$ cat config.mk
export PLATFORM = asap7
export DESIGN_NAME = prau_quire_ctrl_flat
export DESIGN_NICKNAME = d
export VERILOG_FILES = /design/src/rtl/prau_quire_ctrl_if.sv /design/src/rtl/prau_quire_ctrl.sv /design/src/flat_wrapper.sv
export SDC_FILE = /design/constraint.sdc
export NUM_CORES = 1
export LEC_CHECK = 0
export BUFFER_PORTS_ARGS = -buffer_cell BUFx2_ASAP7_75t_R
export CORE_MARGIN = 1
export CORE_UTILIZATION = 45
export CORNER = TC
export CTS_BUF_LIST = BUFx8_ASAP7_75t_R
export DETAILED_ROUTE_END_ITERATION = 12
export PLACE_DENSITY = 0.73
export RECOVER_POWER = 100
export SLEW_MARGIN = 15
export SYNTH_ARGS = -nofsm -noshare
export SYNTH_HDL_FRONTEND = slang
export SYNTH_SLANG_ARGS = --single-unit
$ cat constraint.sdc
# times in ps, capacitances in fF
create_clock -name clk_i -period 450 [get_ports clk_i]
set_input_delay 45 -clock clk_i [delete_from_list [all_inputs] [get_ports clk_i]]
set_output_delay 45 -clock clk_i [all_outputs]
set_load 1 [all_outputs]
$ cat src/rtl/prau_quire_ctrl_if.sv
// prau_quire_ctrl_if: operator encoding and core-side request/response bus of the quire sequencer.
package prau_quire_pkg;
  typedef enum logic [3:0] {
    QCLR   = 4'd0,
    QNEG   = 4'd1,
    QMADD  = 4'd2,
    QMSUB  = 4'd3,
    QROUND = 4'd4,
    PADD   = 4'd5,
    PMUL   = 4'd6,
    PDIV   = 4'd7
  } prau_op_e;
endpackage

interface prau_quire_ctrl_if import prau_quire_pkg::*; #(
  parameter int XLEN = 64,
  parameter int TAGW = 5
) ();
  logic            in_valid_i;
  logic            in_ready_o;
  prau_op_e        operator_i;
  logic [XLEN-1:0] operand_a_i;
  logic [XLEN-1:0] operand_b_i;
  logic [TAGW-1:0] tag_i;
  logic            out_valid_o;
  logic            out_ready_i;
  logic [XLEN-1:0] result_o;
  logic [TAGW-1:0] tag_o;
  modport slave (
    input  in_valid_i, operator_i, operand_a_i, operand_b_i, tag_i, out_ready_i,
    output in_ready_o, out_valid_o, result_o, tag_o
  );
  modport master (
    output in_valid_i, operator_i, operand_a_i, operand_b_i, tag_i, out_ready_i,
    input  in_ready_o, out_valid_o, result_o, tag_o
  );
endinterface

$ cat src/rtl/prau_quire_ctrl.sv
// prau_quire_ctrl: issues one quire op at a time, holds it for the pipeline latency, returns the result.
module prau_quire_ctrl import prau_quire_pkg::*; #(
  parameter int XLEN          = 64,
  parameter int TAGW          = 5,
  parameter int MAC_LATENCY   = 4,
  parameter int ROUND_LATENCY = 2
) (
  input  logic                 clk_i,
  input  logic                 rst_ni,
  prau_quire_ctrl_if.slave     core,
  output logic                 busy_o,
  output prau_op_e             q_operator_o,
  output logic [XLEN-1:0]      q_operand_a_o,
  output logic [XLEN-1:0]      q_operand_b_o,
  output logic                 q_input_hs_o,
  output logic                 q_out_valid_o,
  input  logic [XLEN-1:0]      q_result_i
);
  localparam int MAXL = MAC_LATENCY > ROUND_LATENCY ? MAC_LATENCY : ROUND_LATENCY;
  localparam int CW = $clog2(MAXL + 1);
  localparam logic [1:0] IDLE = 2'd0, BUSY = 2'd1, DONE = 2'd2;
  logic [1:0] state_q, state_d;
  logic [CW-1:0] cnt_q, cnt_d, lat;
  prau_op_e op_q, op_d;
  logic [XLEN-1:0] a_q, a_d, b_q, b_d, res_q, res_d;
  logic [TAGW-1:0] tag_q, tag_d;
  logic hs_q, hs_d, nq_q, nq_d, acc, last, quire_op, in_ready;
  always_comb begin
    quire_op = core.operator_i inside {QCLR, QNEG, QMADD, QMSUB, QROUND};
    lat      = (core.operator_i == QMADD || core.operator_i == QMSUB) ? CW'(MAC_LATENCY) :
               core.operator_i == QROUND ? CW'(ROUND_LATENCY) : CW'(1);
    in_ready = state_q == IDLE || (state_q == DONE && core.out_ready_i);
    acc      = core.in_valid_i && in_ready;
    last     = state_q == BUSY && cnt_q == '0;
    state_d  = acc ? BUSY : last ? DONE : (state_q == DONE && core.out_ready_i) ? IDLE : state_q;
    cnt_d    = acc ? lat - CW'(1) : (state_q == BUSY && !last) ? cnt_q - CW'(1) : cnt_q;
    // non-quire ops masquerade as QROUND so the quire only ever sees a read
    op_d     = acc ? (quire_op ? core.operator_i : QROUND) : op_q;
    a_d      = acc ? core.operand_a_i : a_q;
    b_d      = acc ? core.operand_b_i : b_q;
    tag_d    = acc ? core.tag_i : tag_q;
    nq_d     = acc ? !quire_op : nq_q;
    hs_d     = acc && quire_op;
    res_d    = last ? ((op_q == QROUND && !nq_q) ? q_result_i : '0) : res_q;
  end
  always_ff @(posedge clk_i or negedge rst_ni) begin
    if (!rst_ni) begin
      state_q <= IDLE;
      cnt_q   <= '0;
      op_q    <= QCLR;
      a_q     <= '0;
      b_q     <= '0;
      tag_q   <= '0;
      res_q   <= '0;
      hs_q    <= 1'b0;
      nq_q    <= 1'b0;
    end else begin
      state_q <= state_d;
      cnt_q   <= cnt_d;
      op_q    <= op_d;
      a_q     <= a_d;
      b_q     <= b_d;
      tag_q   <= tag_d;
      res_q   <= res_d;
      hs_q    <= hs_d;
      nq_q    <= nq_d;
    end
  end
  assign core.in_ready_o  = in_ready;
  assign core.out_valid_o = state_q == DONE;
  assign core.result_o    = res_q;
  assign core.tag_o       = tag_q;
  assign busy_o           = state_q != IDLE;
  assign q_operator_o     = op_q;
  assign q_operand_a_o    = a_q;
  assign q_operand_b_o    = b_q;
  assign q_input_hs_o     = hs_q;
  assign q_out_valid_o    = last && (op_q == QMADD || op_q == QMSUB);
  a_hs_pulse: assert property (@(posedge clk_i) disable iff (!rst_ni) q_input_hs_o |=> !q_input_hs_o);
  a_ov_mac: assert property (@(posedge clk_i) disable iff (!rst_ni)
    q_out_valid_o |-> (q_operator_o == QMADD || q_operator_o == QMSUB));
  a_resp_hold: assert property (@(posedge clk_i) disable iff (!rst_ni)
    core.out_valid_o && !core.out_ready_i |=> core.out_valid_o && $stable(core.result_o) && $stable(core.tag_o));
endmodule

$ cat src/flat_wrapper.sv
// flat-port wrapper written by rule: the top's interface ports become plain ports
module prau_quire_ctrl_flat import prau_quire_pkg::*;
#(
  parameter int XLEN          = 64,
  parameter int TAGW          = 5,
  parameter int MAC_LATENCY   = 4,
  parameter int ROUND_LATENCY = 2
)
  (clk_i, rst_ni, busy_o, q_operator_o, q_operand_a_o, q_operand_b_o, q_input_hs_o, q_out_valid_o, q_result_i, core_in_valid_i, core_operator_i, core_operand_a_i, core_operand_b_i, core_tag_i, core_out_ready_i, core_in_ready_o, core_out_valid_o, core_result_o, core_tag_o);
  prau_quire_ctrl_if #(.XLEN(XLEN), .TAGW(TAGW)) core_i ();
  input  logic clk_i;
  input  logic rst_ni;
  output logic busy_o;
  output prau_op_e q_operator_o;
  output logic [XLEN-1:0] q_operand_a_o;
  output logic [XLEN-1:0] q_operand_b_o;
  output logic q_input_hs_o;
  output logic q_out_valid_o;
  input  logic [XLEN-1:0] q_result_i;
  input wire logic [$bits(core_i.in_valid_i)-1:0] core_in_valid_i;
  input wire logic [$bits(core_i.operator_i)-1:0] core_operator_i;
  input wire logic [$bits(core_i.operand_a_i)-1:0] core_operand_a_i;
  input wire logic [$bits(core_i.operand_b_i)-1:0] core_operand_b_i;
  input wire logic [$bits(core_i.tag_i)-1:0] core_tag_i;
  input wire logic [$bits(core_i.out_ready_i)-1:0] core_out_ready_i;
  output wire logic [$bits(core_i.in_ready_o)-1:0] core_in_ready_o;
  output wire logic [$bits(core_i.out_valid_o)-1:0] core_out_valid_o;
  output wire logic [$bits(core_i.result_o)-1:0] core_result_o;
  output wire logic [$bits(core_i.tag_o)-1:0] core_tag_o;
  assign core_i.in_valid_i = core_in_valid_i;
  assign core_i.operator_i = core_operator_i;
  assign core_i.operand_a_i = core_operand_a_i;
  assign core_i.operand_b_i = core_operand_b_i;
  assign core_i.tag_i = core_tag_i;
  assign core_i.out_ready_i = core_out_ready_i;
  assign core_in_ready_o = core_i.in_ready_o;
  assign core_out_valid_o = core_i.out_valid_o;
  assign core_result_o = core_i.result_o;
  assign core_tag_o = core_i.tag_o;
  prau_quire_ctrl #(.XLEN(XLEN), .TAGW(TAGW), .MAC_LATENCY(MAC_LATENCY), .ROUND_LATENCY(ROUND_LATENCY)) u_core (.clk_i(clk_i), .rst_ni(rst_ni), .core(core_i), .busy_o(busy_o), .q_operator_o(q_operator_o), .q_operand_a_o(q_operand_a_o), .q_operand_b_o(q_operand_b_o), .q_input_hs_o(q_input_hs_o), .q_out_valid_o(q_out_valid_o), .q_result_i(q_result_i));
endmodule
; ---- Yosys cells after proc, flatten, opt, wreduce, memory -nomap -nowiden
; Cells that the tools add are included.
; W data, S select, Z words.
[word_totals]
regBits = 208
inputBits = 205
out_inout_bits = 206
word_cells = 49
[classes]
add_sub_neg = 2
eq_ne = 9
mux = 9
n_reduce_logical = 20
[ops]
columns = cell, n
row1 = $mux W64, 1
row2 = $eq A4 B2 Y1 const B, 4
row3 = $mux W3, 3
row4 = $eq A4 B3 Y1 const B, 2
row5 = $mux W2, 4
row6 = $logic_and A1 B1 Y1, 7
row7 = $sub A3 B1 Y3 const B, 2
row8 = $reduce_bool A5 Y1, 1
row9 = $eq A4 B1 Y1 const B, 1
row10 = $logic_not A4 Y1, 1
row11 = $mux W4, 1
row12 = $reduce_bool A2 Y1, 2
row13 = $logic_not A1 Y1, 3
row14 = $logic_not A3 Y1, 1
row15 = $logic_or A1 B1 Y1, 3
row16 = $reduce_bool A3 Y1, 1
row17 = $eq A2 B1 Y1 const B, 1
row18 = $eq A2 B2 Y1 const B, 1
row19 = $logic_not A2 Y1, 1

; ---- Logic depth before layout (Yosys ltp)
; Gate-level depths: netlist (run 1).
[depth]
ltp_word = 6
depth_mapped = 6
mapped_depth_nobuf = 4

; ---- Least setup slack after synthesis (run 1)
; Ideal clock, no wire load.
[synth_path]
path_kind = reg-to-output
start = reg u_core.state_q[0]
end = out q_out_valid_o
arrival_time_ps = 195.9
required_time_ps = 405.0
slack_ps = 209.1
stages_incl_launch_ff = 5
n_path_buf = 1
cell_sequence = DFFASRHQNx1 -> INVx1 -> AND3x2 -> BUFx2 -> AND3x1
[synth_via]
elab_chain_len = 3
[synth_rtl]
columns = element, line
row1 = "start, declared", prau_quire_ctrl.sv:22  ; logic [1:0] state_q, state_d;
row2 = "start signal, assigned", prau_quire_ctrl.sv:58  ; state_q <= state_d;
row3 = $eq A2 B1 Y1, prau_quire_ctrl.sv:34  ; last = state_q == BUSY && cnt_q == '0;
row4 = $logic_and A1 B1 Y1, prau_quire_ctrl.sv:34
row5 = $logic_and A1 B1 Y1, prau_quire_ctrl.sv:78  ; assign q_out_valid_o = last && (op_q == QMADD || op_q == QMSUB);
row6 = "end, declared", flat_wrapper.sv:18  ; output logic q_out_valid_o;
; No other way between the ends.

; ---- Final worst setup path (run 1)
[layout_path]
start = reg u_core.state_q[1]
end = reg u_core.b_q[0] (netlist: u_core.q_operand_b_o[0])
[layout_via]
elab_chain_len = 4
elab_cells_between_ends = 5
cone_classes = 1 x eq/ne / 4 x reduce/logical
[layout_rtl]
columns = element, line
row1 = $eq A2 B2 Y1, prau_quire_ctrl.sv:32  ; in_ready = state_q == IDLE || (state_q == DONE && core.out_ready_i);
row2 = $logic_and A1 B1 Y1, prau_quire_ctrl.sv:32
row3 = $logic_or A1 B1 Y1 *, prau_quire_ctrl.sv:32
row4 = $logic_and A1 B1 Y1 *, prau_quire_ctrl.sv:33  ; acc = core.in_valid_i && in_ready;
row5 = "end signal, assigned", prau_quire_ctrl.sv:52  ; b_q <= '0;
row6 = "end signal, assigned", prau_quire_ctrl.sv:62  ; b_q <= b_d;
row7 = "end, declared", prau_quire_ctrl.sv:25  ; logic [XLEN-1:0] a_q, a_d, b_q, b_d, res_q, res_d;
; Every way passes the cells marked *; elsewhere a longest branch is shown, timed or not.
; A chain may end at the register's enable or synchronous reset.

==> results of run 1 <==
## power breakdown
group	internal (mW)	switching, mW	total [mW]
clock	0.260	0.193	0.452
combinational	0.572	0.577	1.15
sequential	0.892	0.0848	0.977
## repair_timing
item,in CTS,in global routing
setup endpoints to repair,0,0
hold endpoints to repair,202,25
hold buffers,174,25
## metrics by stage
step           util [%]  hold slack (ps)
2_1_floorplan         -             23.8
3_3_place_gp       58.6             58.7
3_5_place_dp       58.6             58.6
4_1_cts            65.3          0.00166
5_1_grt            65.8           -0.139
6_report           65.8             2.59
## metal layers
metal / part of all wire (%) / GRT usage [%] / up-vias
M7: 0 / 0 / -
M6: 0 / 0 / 0
M5: 7.8 / 4.75 / 0
M4: 14 / 4.60 / 308
M3: 47 / 22.6 / 947
M2: 31 / 23.0 / 5800
M1: - / - / 4140
## cells by family (layout without fill, tap and decap cells)
logic type / Yosys count / after routing / share of synthesized area, %
xor+xnor: 1 / 1 / 0.122
simple gates: 221 / 221 / 14.7
other cells: 2 / 208 / 0.0664
compound gates: 209 / 209 / 14.5
flops: 207 / 207 / 59.6
buf+inv: 260 / 874 / 11.0
## placed cells by master (no fill, tap or decap)
cell	netlist	final
AND2x2	136	136
AO21x2	40	40
BUFx6f	16	2
AO21x1	162	162
DFFASRHQNx1	207	207
AND3x2	1	1
BUFx3	18	2
AOI21x1	2	2
OR4x1	1	1
TIEHIx1	1	207
NOR2x1	1	1
AND3x1	71	71
BUFx8	0	34
OR3x1	2	2
BUFx10	0	1
BUFx2	18	616
AND4x1	1	1
AO32x1	1	1
INVx1	206	216
OA21x2	2	2
OAI21x1	1	1
OA211x2	1	1
INVx2	1	2
TIELOx1	1	1
INVx4	0	1
NAND2x1	8	8
XNOR2x2	1	1
## sequential cells by signal, indices dropped and copies added (netlist names)
signal / flops
u_core.core.result_o: 64
u_core.q_operand_a_o: 64
u_core.q_operand_b_o: 64
u_core.core.tag_o: 5
u_core.cnt_q: 3
u_core.q_operator_o: 3
u_core.state_q: 2
u_core.nq_q: 1
u_core.q_input_hs_o: 1
## synthesized netlist by cell type
cell type      n
AND2x2       136
AND3x1        71
AND3x2         1
AND4x1         1
AO21x1       162
AO21x2        40
AO32x1         1
AOI21x1        2
BUFx12f        1
BUFx2         18
BUFx3         18
BUFx6f        16
DFFASRHQNx1  207
INVx1        206
INVx2          1
NAND2x1        8
NOR2x1         1
OA211x2        1
OA21x2         2
OAI21x1        1
OR3x1          2
OR4x1          1
TIEHIx1        1
TIELOx1        1
XNOR2x2        1
## critical path: stages, from the launching register on
cell and delay (ps):
DFFASRHQNx1 80, OA21x2 35, NAND2x1 13, BUFx10 28
BUFx3 101, AO21x1 48
## cell type report
class / count / area, um2 / area share (%)
tie cells: 208 / 9.10 / 4.76
multi-input cells: 431 / 38.6 / 20.2
well taps: 126 / 3.67 / 1.92
flip-flops and latches: 207 / 78.5 / 41.1
clock inverters: 12 / 0.598 / 0.313
clock buffers: 34 / 5.95 / 3.11
repair buffers: 621 / 45.6 / 23.9
inverters: 207 / 9.05 / 4.74
## worst max-delay path by stage
stage                               endpoint  cells after the start
global placement    u_core.q_operand_a_o[22]                      4
detailed placement  u_core.q_operand_a_o[23]                      4
finish               u_core.q_operand_b_o[0]                      5
global route        u_core.q_operand_a_o[43]                      5
floorplan                      q_out_valid_o                      4
CTS                            q_out_valid_o                      4
==> flow_metrics.tcl, run 1 <==
set metrics [dict create \
    status "finished with violations" \
    violations "max-slew violations" \
    first_iter_violations 265 \
    clock_skew_ps 5.45 \
    htree_num_levels 1 \
    synth_top_area_cell "DFFASRHQNx1" \
    clk_latency_ps 81 \
    power_density_nw_per_um2 13500 \
    first_global_vias 10689 \
    io_pins 411 \
    r2r_cells 5 \
    numClockSinks 207 \
    wl_m2_um 1080 \
    fillCellCount 1452 \
    ir_drop_uv 5610 \
    ys_types 25 \
    maxSlewHeadroom_pct -55.0 \
    timing.fmax_ghz 2.50 \
    postRouteAntennaNets 0 \
    fin_area_um2 191 \
    crit_start "u_core.state_q[1]" \
    placed_cells 1600 \
    post_drt_wl_per_cell_um 1.90 \
    core_um2 290 \
    r2r-end "u_core.q_operand_b_o[0]" \
    holdCritStartpoint "core_operand_b_i[41]" \
    cts_tree "built" \
    tightest_slew_ps 496 \
    antenna_cells 0 \
    grt_setup_unrepaired "false" \
    setup_violations 0 \
    report.final.slew_viol_count 101 \
    place_hpwl_um 2390 \
    viasPerCell 6.06 \
    ys_seq_area_share_pct 59.6 \
    crit_arrival_ps 461 \
    route.detailed.drc 0 \
    syn_to_final_growth_pct 45.0 \
    cp-start-kind "register" \
    grt_usage_pct 11.1 \
    fin_cells 1846 \
    synth_top_area_share_pct 59.6 \
    io_buffers 409 \
    cp-end-kind "register" \
    ys_ff_latch 207 \
    p_total_mw 2.58 \
    cts_resized 0 \
    synth_warnings 1 \
    p_leak_nw 141 \
    hold_path_class "input pin to register" \
    cts_buffer_depth 3 \
    synthTopCellsByArea "DFFASRHQNx1 60%, AO21x1 11%, AND2x2 9.0%" \
    period_share_pct 89.0 \
    globalRoute.totalOverflow 0 \
    gp_congestion 0.584 \
    min_to "u_core.q_operand_b_o[41]" \
    routed-wl-m4_um 485 \
    maxCapViolCount 0 \
    hold_violations 0 \
    worstSetupPathType "register to register" \
    die-area_um2 365 \
    dieWidth_um 19.1 \
    drt_pass1_iterations 4 \
    netlist_instances 900 \
    grt_max_degree 141 \
    routed_wirelength_um 3510 \
    tns_ps 0 \
    path_max_fanout 98 \
    min_period_ps 400 \
    die_y_um 19.1 \
    timing.final.ws_setup_ps 49.7 \
    post-place-ws_ps 135 \
    clockRootBuffer "BUFx8" \
    layout.nets 1907 \
    post-cts-setup-buffers 0 \
    m3_wirelength_um 1660 \
    drive_gt1_share_pct 48.8 \
    cts-buffers-inserted 26 \
    required_ps 510 \
    syn_area_um2 132 \
    start_util_pct 45.4 \
    r2r_setup_slack_ps 50 \
    whs_path_depth 3 \
    row_count 63 \
    postPlaceCellArea_um2 170 \
    regToRegStartpoint "u_core.state_q[1]" \
    synth.avg_cell_area_um2 0.146 \
    clk_pin_slew_ps 15 \
    grt_pass1_wl_um 5330 \
    via_count 11195 \
]
(Power assumes the default switching activity.)
==> inputs of run 2 (changes only) <==
Settings changed: PLACE_DENSITY 0.73 to 0.76.
==> run 2 against run 1 <==
The flow still finishes with violations (max-slew violations); fmax rose by 0.49%; first-iteration DRC count grew 21%; critical path depth unchanged; flip-flop and latch count stayed put; highest routed layer unchanged; sequential power about the same; worst hold slack better by 0.30 ps; worst setup slack better by 1.9 ps.
==> flow_metrics.tcl, run 2 (same netlist as run 1, synthesis figures left out) <==
set metrics [dict create \
    status "finished with violations" \
    violations "max-slew violations" \
    p_leak_nw 142 \
    gp_congestion 0.581 \
    cp-end-kind "register" \
    row_count 63 \
    period_share_pct 88.5 \
    numClockSinks 207 \
    worstSetupPathType "register to register" \
    cts_tree "built" \
    grt_usage_pct 11.2 \
    final_cell_mix "618 x BUFx2, 215 x INVx1, 207 x DFFASRHQNx1, 207 x TIEHIx1, 162 x AO21x1" \
    final_common_cell "BUFx2" \
    io_pins 411 \
    dieWidth_um 19.1 \
    maxSlewHeadroom_pct -37.9 \
    hold_violations 0 \
    viasPerCell 6.07 \
    cts-buffers-inserted 25 \
    post-cts-setup-buffers 0 \
    io_buffers 409 \
    core_um2 290 \
    cp-start-kind "register" \
    syn_to_final_growth_pct 45.3 \
    tns_ps 0 \
    ir_drop_uv 6220 \
    final_util_pct 65.9 \
    antenna_cells 0 \
    drive_gt1_share_pct 48.9 \
    crit_arrival_ps 459 \
    maxCapViolCount 0 \
    power_density_nw_per_um2 13500 \
    critPathSlowestCell "BUFx3" \
    cp_top_family "buffers and inverters" \
    clockRootBuffer "BUFx8" \
    cp_num_buf_inv 2 \
    cts_buffer_depth 3 \
    place_hpwl_um 2410 \
    timing.fmax_ghz 2.51 \
    grt_max_degree 141 \
    grt_pass1_wl_um 5370 \
    start_util_pct 45.4 \
    path_cells "OA21x2 > NAND2x1 > BUFx10 > BUFx3 > AO21x1" \
    first_global_vias 10791 \
    drt_pass1_iterations 3 \
    die_y_um 19.1 \
    path_max_fanout 96 \
    tightest_slew_ps 441 \
    critPathMaxStageDelay_ps 85 \
    post_drt_wl_per_cell_um 1.89 \
    clk_pin_slew_ps 15 \
    postRouteAntennaNets 0 \
    routed_wirelength_um 3500 \
    min_period_ps 398 \
    setup_violations 0 \
    die-area_um2 365 \
    via_count 11225 \
    report.final.slew_viol_count 83 \
    clock_skew_ps 5.25 \
    first_iter_violations 320 \
    clk_latency_ps 82 \
    layout.nets 1908 \
    route.detailed.drc 0 \
    globalRoute.totalOverflow 0 \
    required_ps 510 \
    grt_setup_unrepaired "false" \
    htree_num_levels 1 \
    hold_path_class "input pin to register" \
]
[run 2: timing repair]
item,in CTS,in global routing
endpoints found under the hold margin,271,13
gates resized for setup,0,0
hold buffers,194,8
[run 2: report_power, final]
part | internal, mW | switching, mW
sequential | 0.892 | 0.0846
clock | 0.267 | 0.191
combinational | 0.573 | 0.580
[run 2: stage by stage]
| step | setup WS, ps | hold slack [ps] | total power [mW] | std cells | instance area, um2 |
|---|---|---|---|---|---|
| after global routing | 45.6 | 0.786 | 2.67 | 1848 | 191 |
| after CTS | 58.2 | 0.0443 | 2.59 | 1839 | 191 |
| after detailed placement | 129 | 59.3 | 2.10 | 1599 | 170 |
| after global placement | 132 | 60.0 | 2.09 | 1599 | 170 |
| after floorplan | 209 | 23.8 | 1.72 | 1106 | 141 |
| final | 51.6 | 2.89 | 2.59 | 1848 | 191 |
[run 2: worst reg2reg max path, delay by kind of cell (launching register included)]
family | cells | stage delay (ps)
AO/OA/AOI/OAI | 2 | 155
buffers and inverters | 2 | 130
flip-flops | 1 | 79
AND/OR/NAND/NOR | 1 | 14
[run 2: routing by layer]
| metal | part of all wire, % | track usage (%) | routed length, um | vias up |
|---|---|---|---|---|
| M1 | - | - | - | 4143 |
| M7 | 0 | 0 | 0 | - |
| M4 | 14 | 4.30 | 497 | 315 |
| M5 | 7.4 | 4.58 | 258 | 0 |
| M3 | 48 | 22.9 | 1690 | 1044 |
| M6 | 0 | 0 | 0 | 0 |
| M2 | 30 | 23.3 | 1050 | 5723 |
[run 2: cell type report]
class	instances	area, um2
inverter	207	9.05
tie	208	9.10
clock buffer	35	6.12
timing repair buffer	623	45.8
clock inverter	11	0.554
multi-input combinational	431	38.6
sequential	207	78.5
tap	126	3.67
fill	1387	98.9
[run 2: path summary, 6_finish.rpt]
kind	from	end	slack [ps]	depth (start not counted)
setup reg to reg	u_core.state_q[1]	u_core.q_operand_a_o[51]	52	5
max in group asynchronous	rst_ni	u_core.core.result_o[5]	112	4
setup / recovery	u_core.state_q[1]	u_core.q_operand_a_o[51]	52	5
min in group asynchronous	rst_ni	u_core.core.result_o[45]	42	3
hold reg to reg	u_core.nq_q	u_core.nq_q	59	1
hold / removal	core_operand_b_i[25]	u_core.q_operand_b_o[25]	3	3
==> inputs of run 3 (changes only) <==
Settings changed: HOLD_SLACK_MARGIN set to 10.0.
==> run 3 against run 2 <==
The run now ends clean; clock-buffer cell count did not move; combinational power barely moved; clock power barely moved; sequential share of layout area fell by 0.46 points; register-to-register slack got worse by 2 ps; global-route usage rose by 0.16 points; power rose by 0.16%; critical endpoint is now u_core.q_operand_b_o[4].
==> flow_metrics.tcl, run 3 (same netlist as run 1, synthesis figures left out) <==
set metrics [dict create \
    status "completed" \
    fillCellCount 1363 \
    post-place-ws_ps 129 \
    grt_max_degree 141 \
    drive_gt1_share_pct 49.7 \
    final_util_pct 66.7 \
    cts-buffers-inserted 25 \
    timing.final.ws_setup_ps 49.5 \
    clockRootBuffer "BUFx8" \
    path_cells "OA21x2 > NAND2x1 > BUFx10 > BUFx3 > AO21x1" \
    globalRoute.totalOverflow 0 \
    route.detailed.drc 0 \
    cp-start-kind "register" \
    htree_num_levels 1 \
    path_max_fanout 105 \
    period_share_pct 89.0 \
    core_um2 290 \
    cts_buffer_depth 3 \
    layout.nets 1937 \
    report.final.slew_viol_count 0 \
    postRouteAntennaNets 0 \
    viasPerCell 6.09 \
    final_cell_mix "646 x BUFx2, 215 x INVx1, 207 x DFFASRHQNx1, 207 x TIEHIx1, 162 x AO21x1" \
    power_density_nw_per_um2 13400 \
    clk_latency_ps 82 \
    maxCapViolCount 0 \
    routed-wl-m4_um 492 \
    io_buffers 409 \
    row_count 63 \
    crit_arrival_ps 460 \
    m3_wirelength_um 1680 \
    final_common_cell "BUFx2" \
    holdBufCountCts 217 \
    hold_violations 0 \
    p_sw_mw 0.856 \
    ir_drop_uv 6010 \
    maxSlewHeadroom_pct 0.390 \
    clock_skew_ps 6.04 \
    wl_m2_um 1070 \
    p_total_mw 2.59 \
    r2r_setup_slack_ps 49 \
    postPlaceCellArea_um2 170 \
    tns_ps 0 \
    cts_tree "built" \
    sw_frac_of_total_pct 33.0 \
    p_int_mw 1.73 \
    syn_to_final_growth_pct 47.0 \
    hold_path_class "input pin to register" \
    numClockSinks 207 \
    clk_pin_slew_ps 16 \
    via_count 11434 \
    post-cts-setup-buffers 0 \
    fin_cells 1877 \
    critPathMaxStageDelay_ps 96 \
    pwr-share-clk_pct 17.6 \
    drt_pass1_iterations 4 \
    hold-worst-slack_ps 14.3 \
    post_drt_wl_per_cell_um 1.88 \
    comb_power_share_pct 44.7 \
    place_hpwl_um 2410 \
    highest_layer "M5" \
    p_leak_nw 144 \
    io_pins 411 \
    die_y_um 19.1 \
    routed_wirelength_um 3520 \
    seqPwrFrac_pct 37.7 \
    critPathSlowestCell "BUFx3" \
    gp_congestion 0.581 \
    grt_setup_unrepaired "false" \
    antenna_cells 0 \
    cts_resized 0 \
    fin_area_um2 194 \
    die-area_um2 365 \
    placed_cells 1599 \
    first_iter_violations 291 \
    tightest_slew_ps 319 \
    setup_violations 0 \
    timing.fmax_ghz 2.50 \
    dieWidth_um 19.1 \
    grt_usage_pct 11.3 \
    worstSetupPathType "register to register" \
    cp-end-kind "register" \
    required_ps 509 \
    min_period_ps 401 \
    first_global_vias 10920 \
    start_util_pct 45.4 \
    grt_pass1_wl_um 5440 \
]
==> run 3: critical path: cells and delay by family, from the launching register on <==
| kind | cells | cell delay, ps |
|---|---|---|
| flops | 1 | 79 |
| compound gates | 2 | 85 |
| simple gates | 1 | 14 |
| buf+inv | 2 | 125 |
==> run 3: path summary, 6_finish.rpt <==
| check | startpoint | endpoint | cells past startpoint |
|---|---|---|---|
| max | u_core.state_q[1] | u_core.q_operand_b_o[4] | 5 |
| min | q_result_i[11] | u_core.core.result_o[11] | 4 |
| max reg2reg | u_core.state_q[1] | u_core.q_operand_b_o[4] | 5 |
| min reg2reg | u_core.nq_q | u_core.nq_q | 1 |
| max in group asynchronous | rst_ni | u_core.core.result_o[5] | 5 |
| min in group asynchronous | rst_ni | u_core.core.result_o[43] | 4 |
==> run 3: cell type report <==
type,instances,area [um2],area share (%)
Sequential cell,207,78.5,40.5
Timing Repair Buffer,652,48.0,24.8
Multi-Input combinational cell,431,38.6,19.9
Tie cell,208,9.10,4.70
Inverter,207,9.05,4.68
Clock buffer,35,6.12,3.16
Tap cell,126,3.67,1.90
Clock inverter,11,0.554,0.286
==> run 3: power by group through the flow <==
stage	clock (mW)	combinational [mW]	sequential [mW]
2_1_floorplan	0	0.745	0.977
3_3_place_gp	0	1.11	0.983
3_5_place_dp	0	1.11	0.987
4_1_cts	0.463	1.15	0.976
5_1_grt	0.479	1.21	0.987
6_report	0.457	1.16	0.976
==> run 3: per-layer routing <==
| layer | GRT usage (%) | vias to the layer above |
|---|---|---|
| M7 | 0 | - |
| M6 | 0 | 0 |
| M5 | 4.60 | 0 |
| M4 | 4.12 | 324 |
| M3 | 23.2 | 1059 |
| M2 | 24.0 | 5850 |
| M1 | - | 4201 |
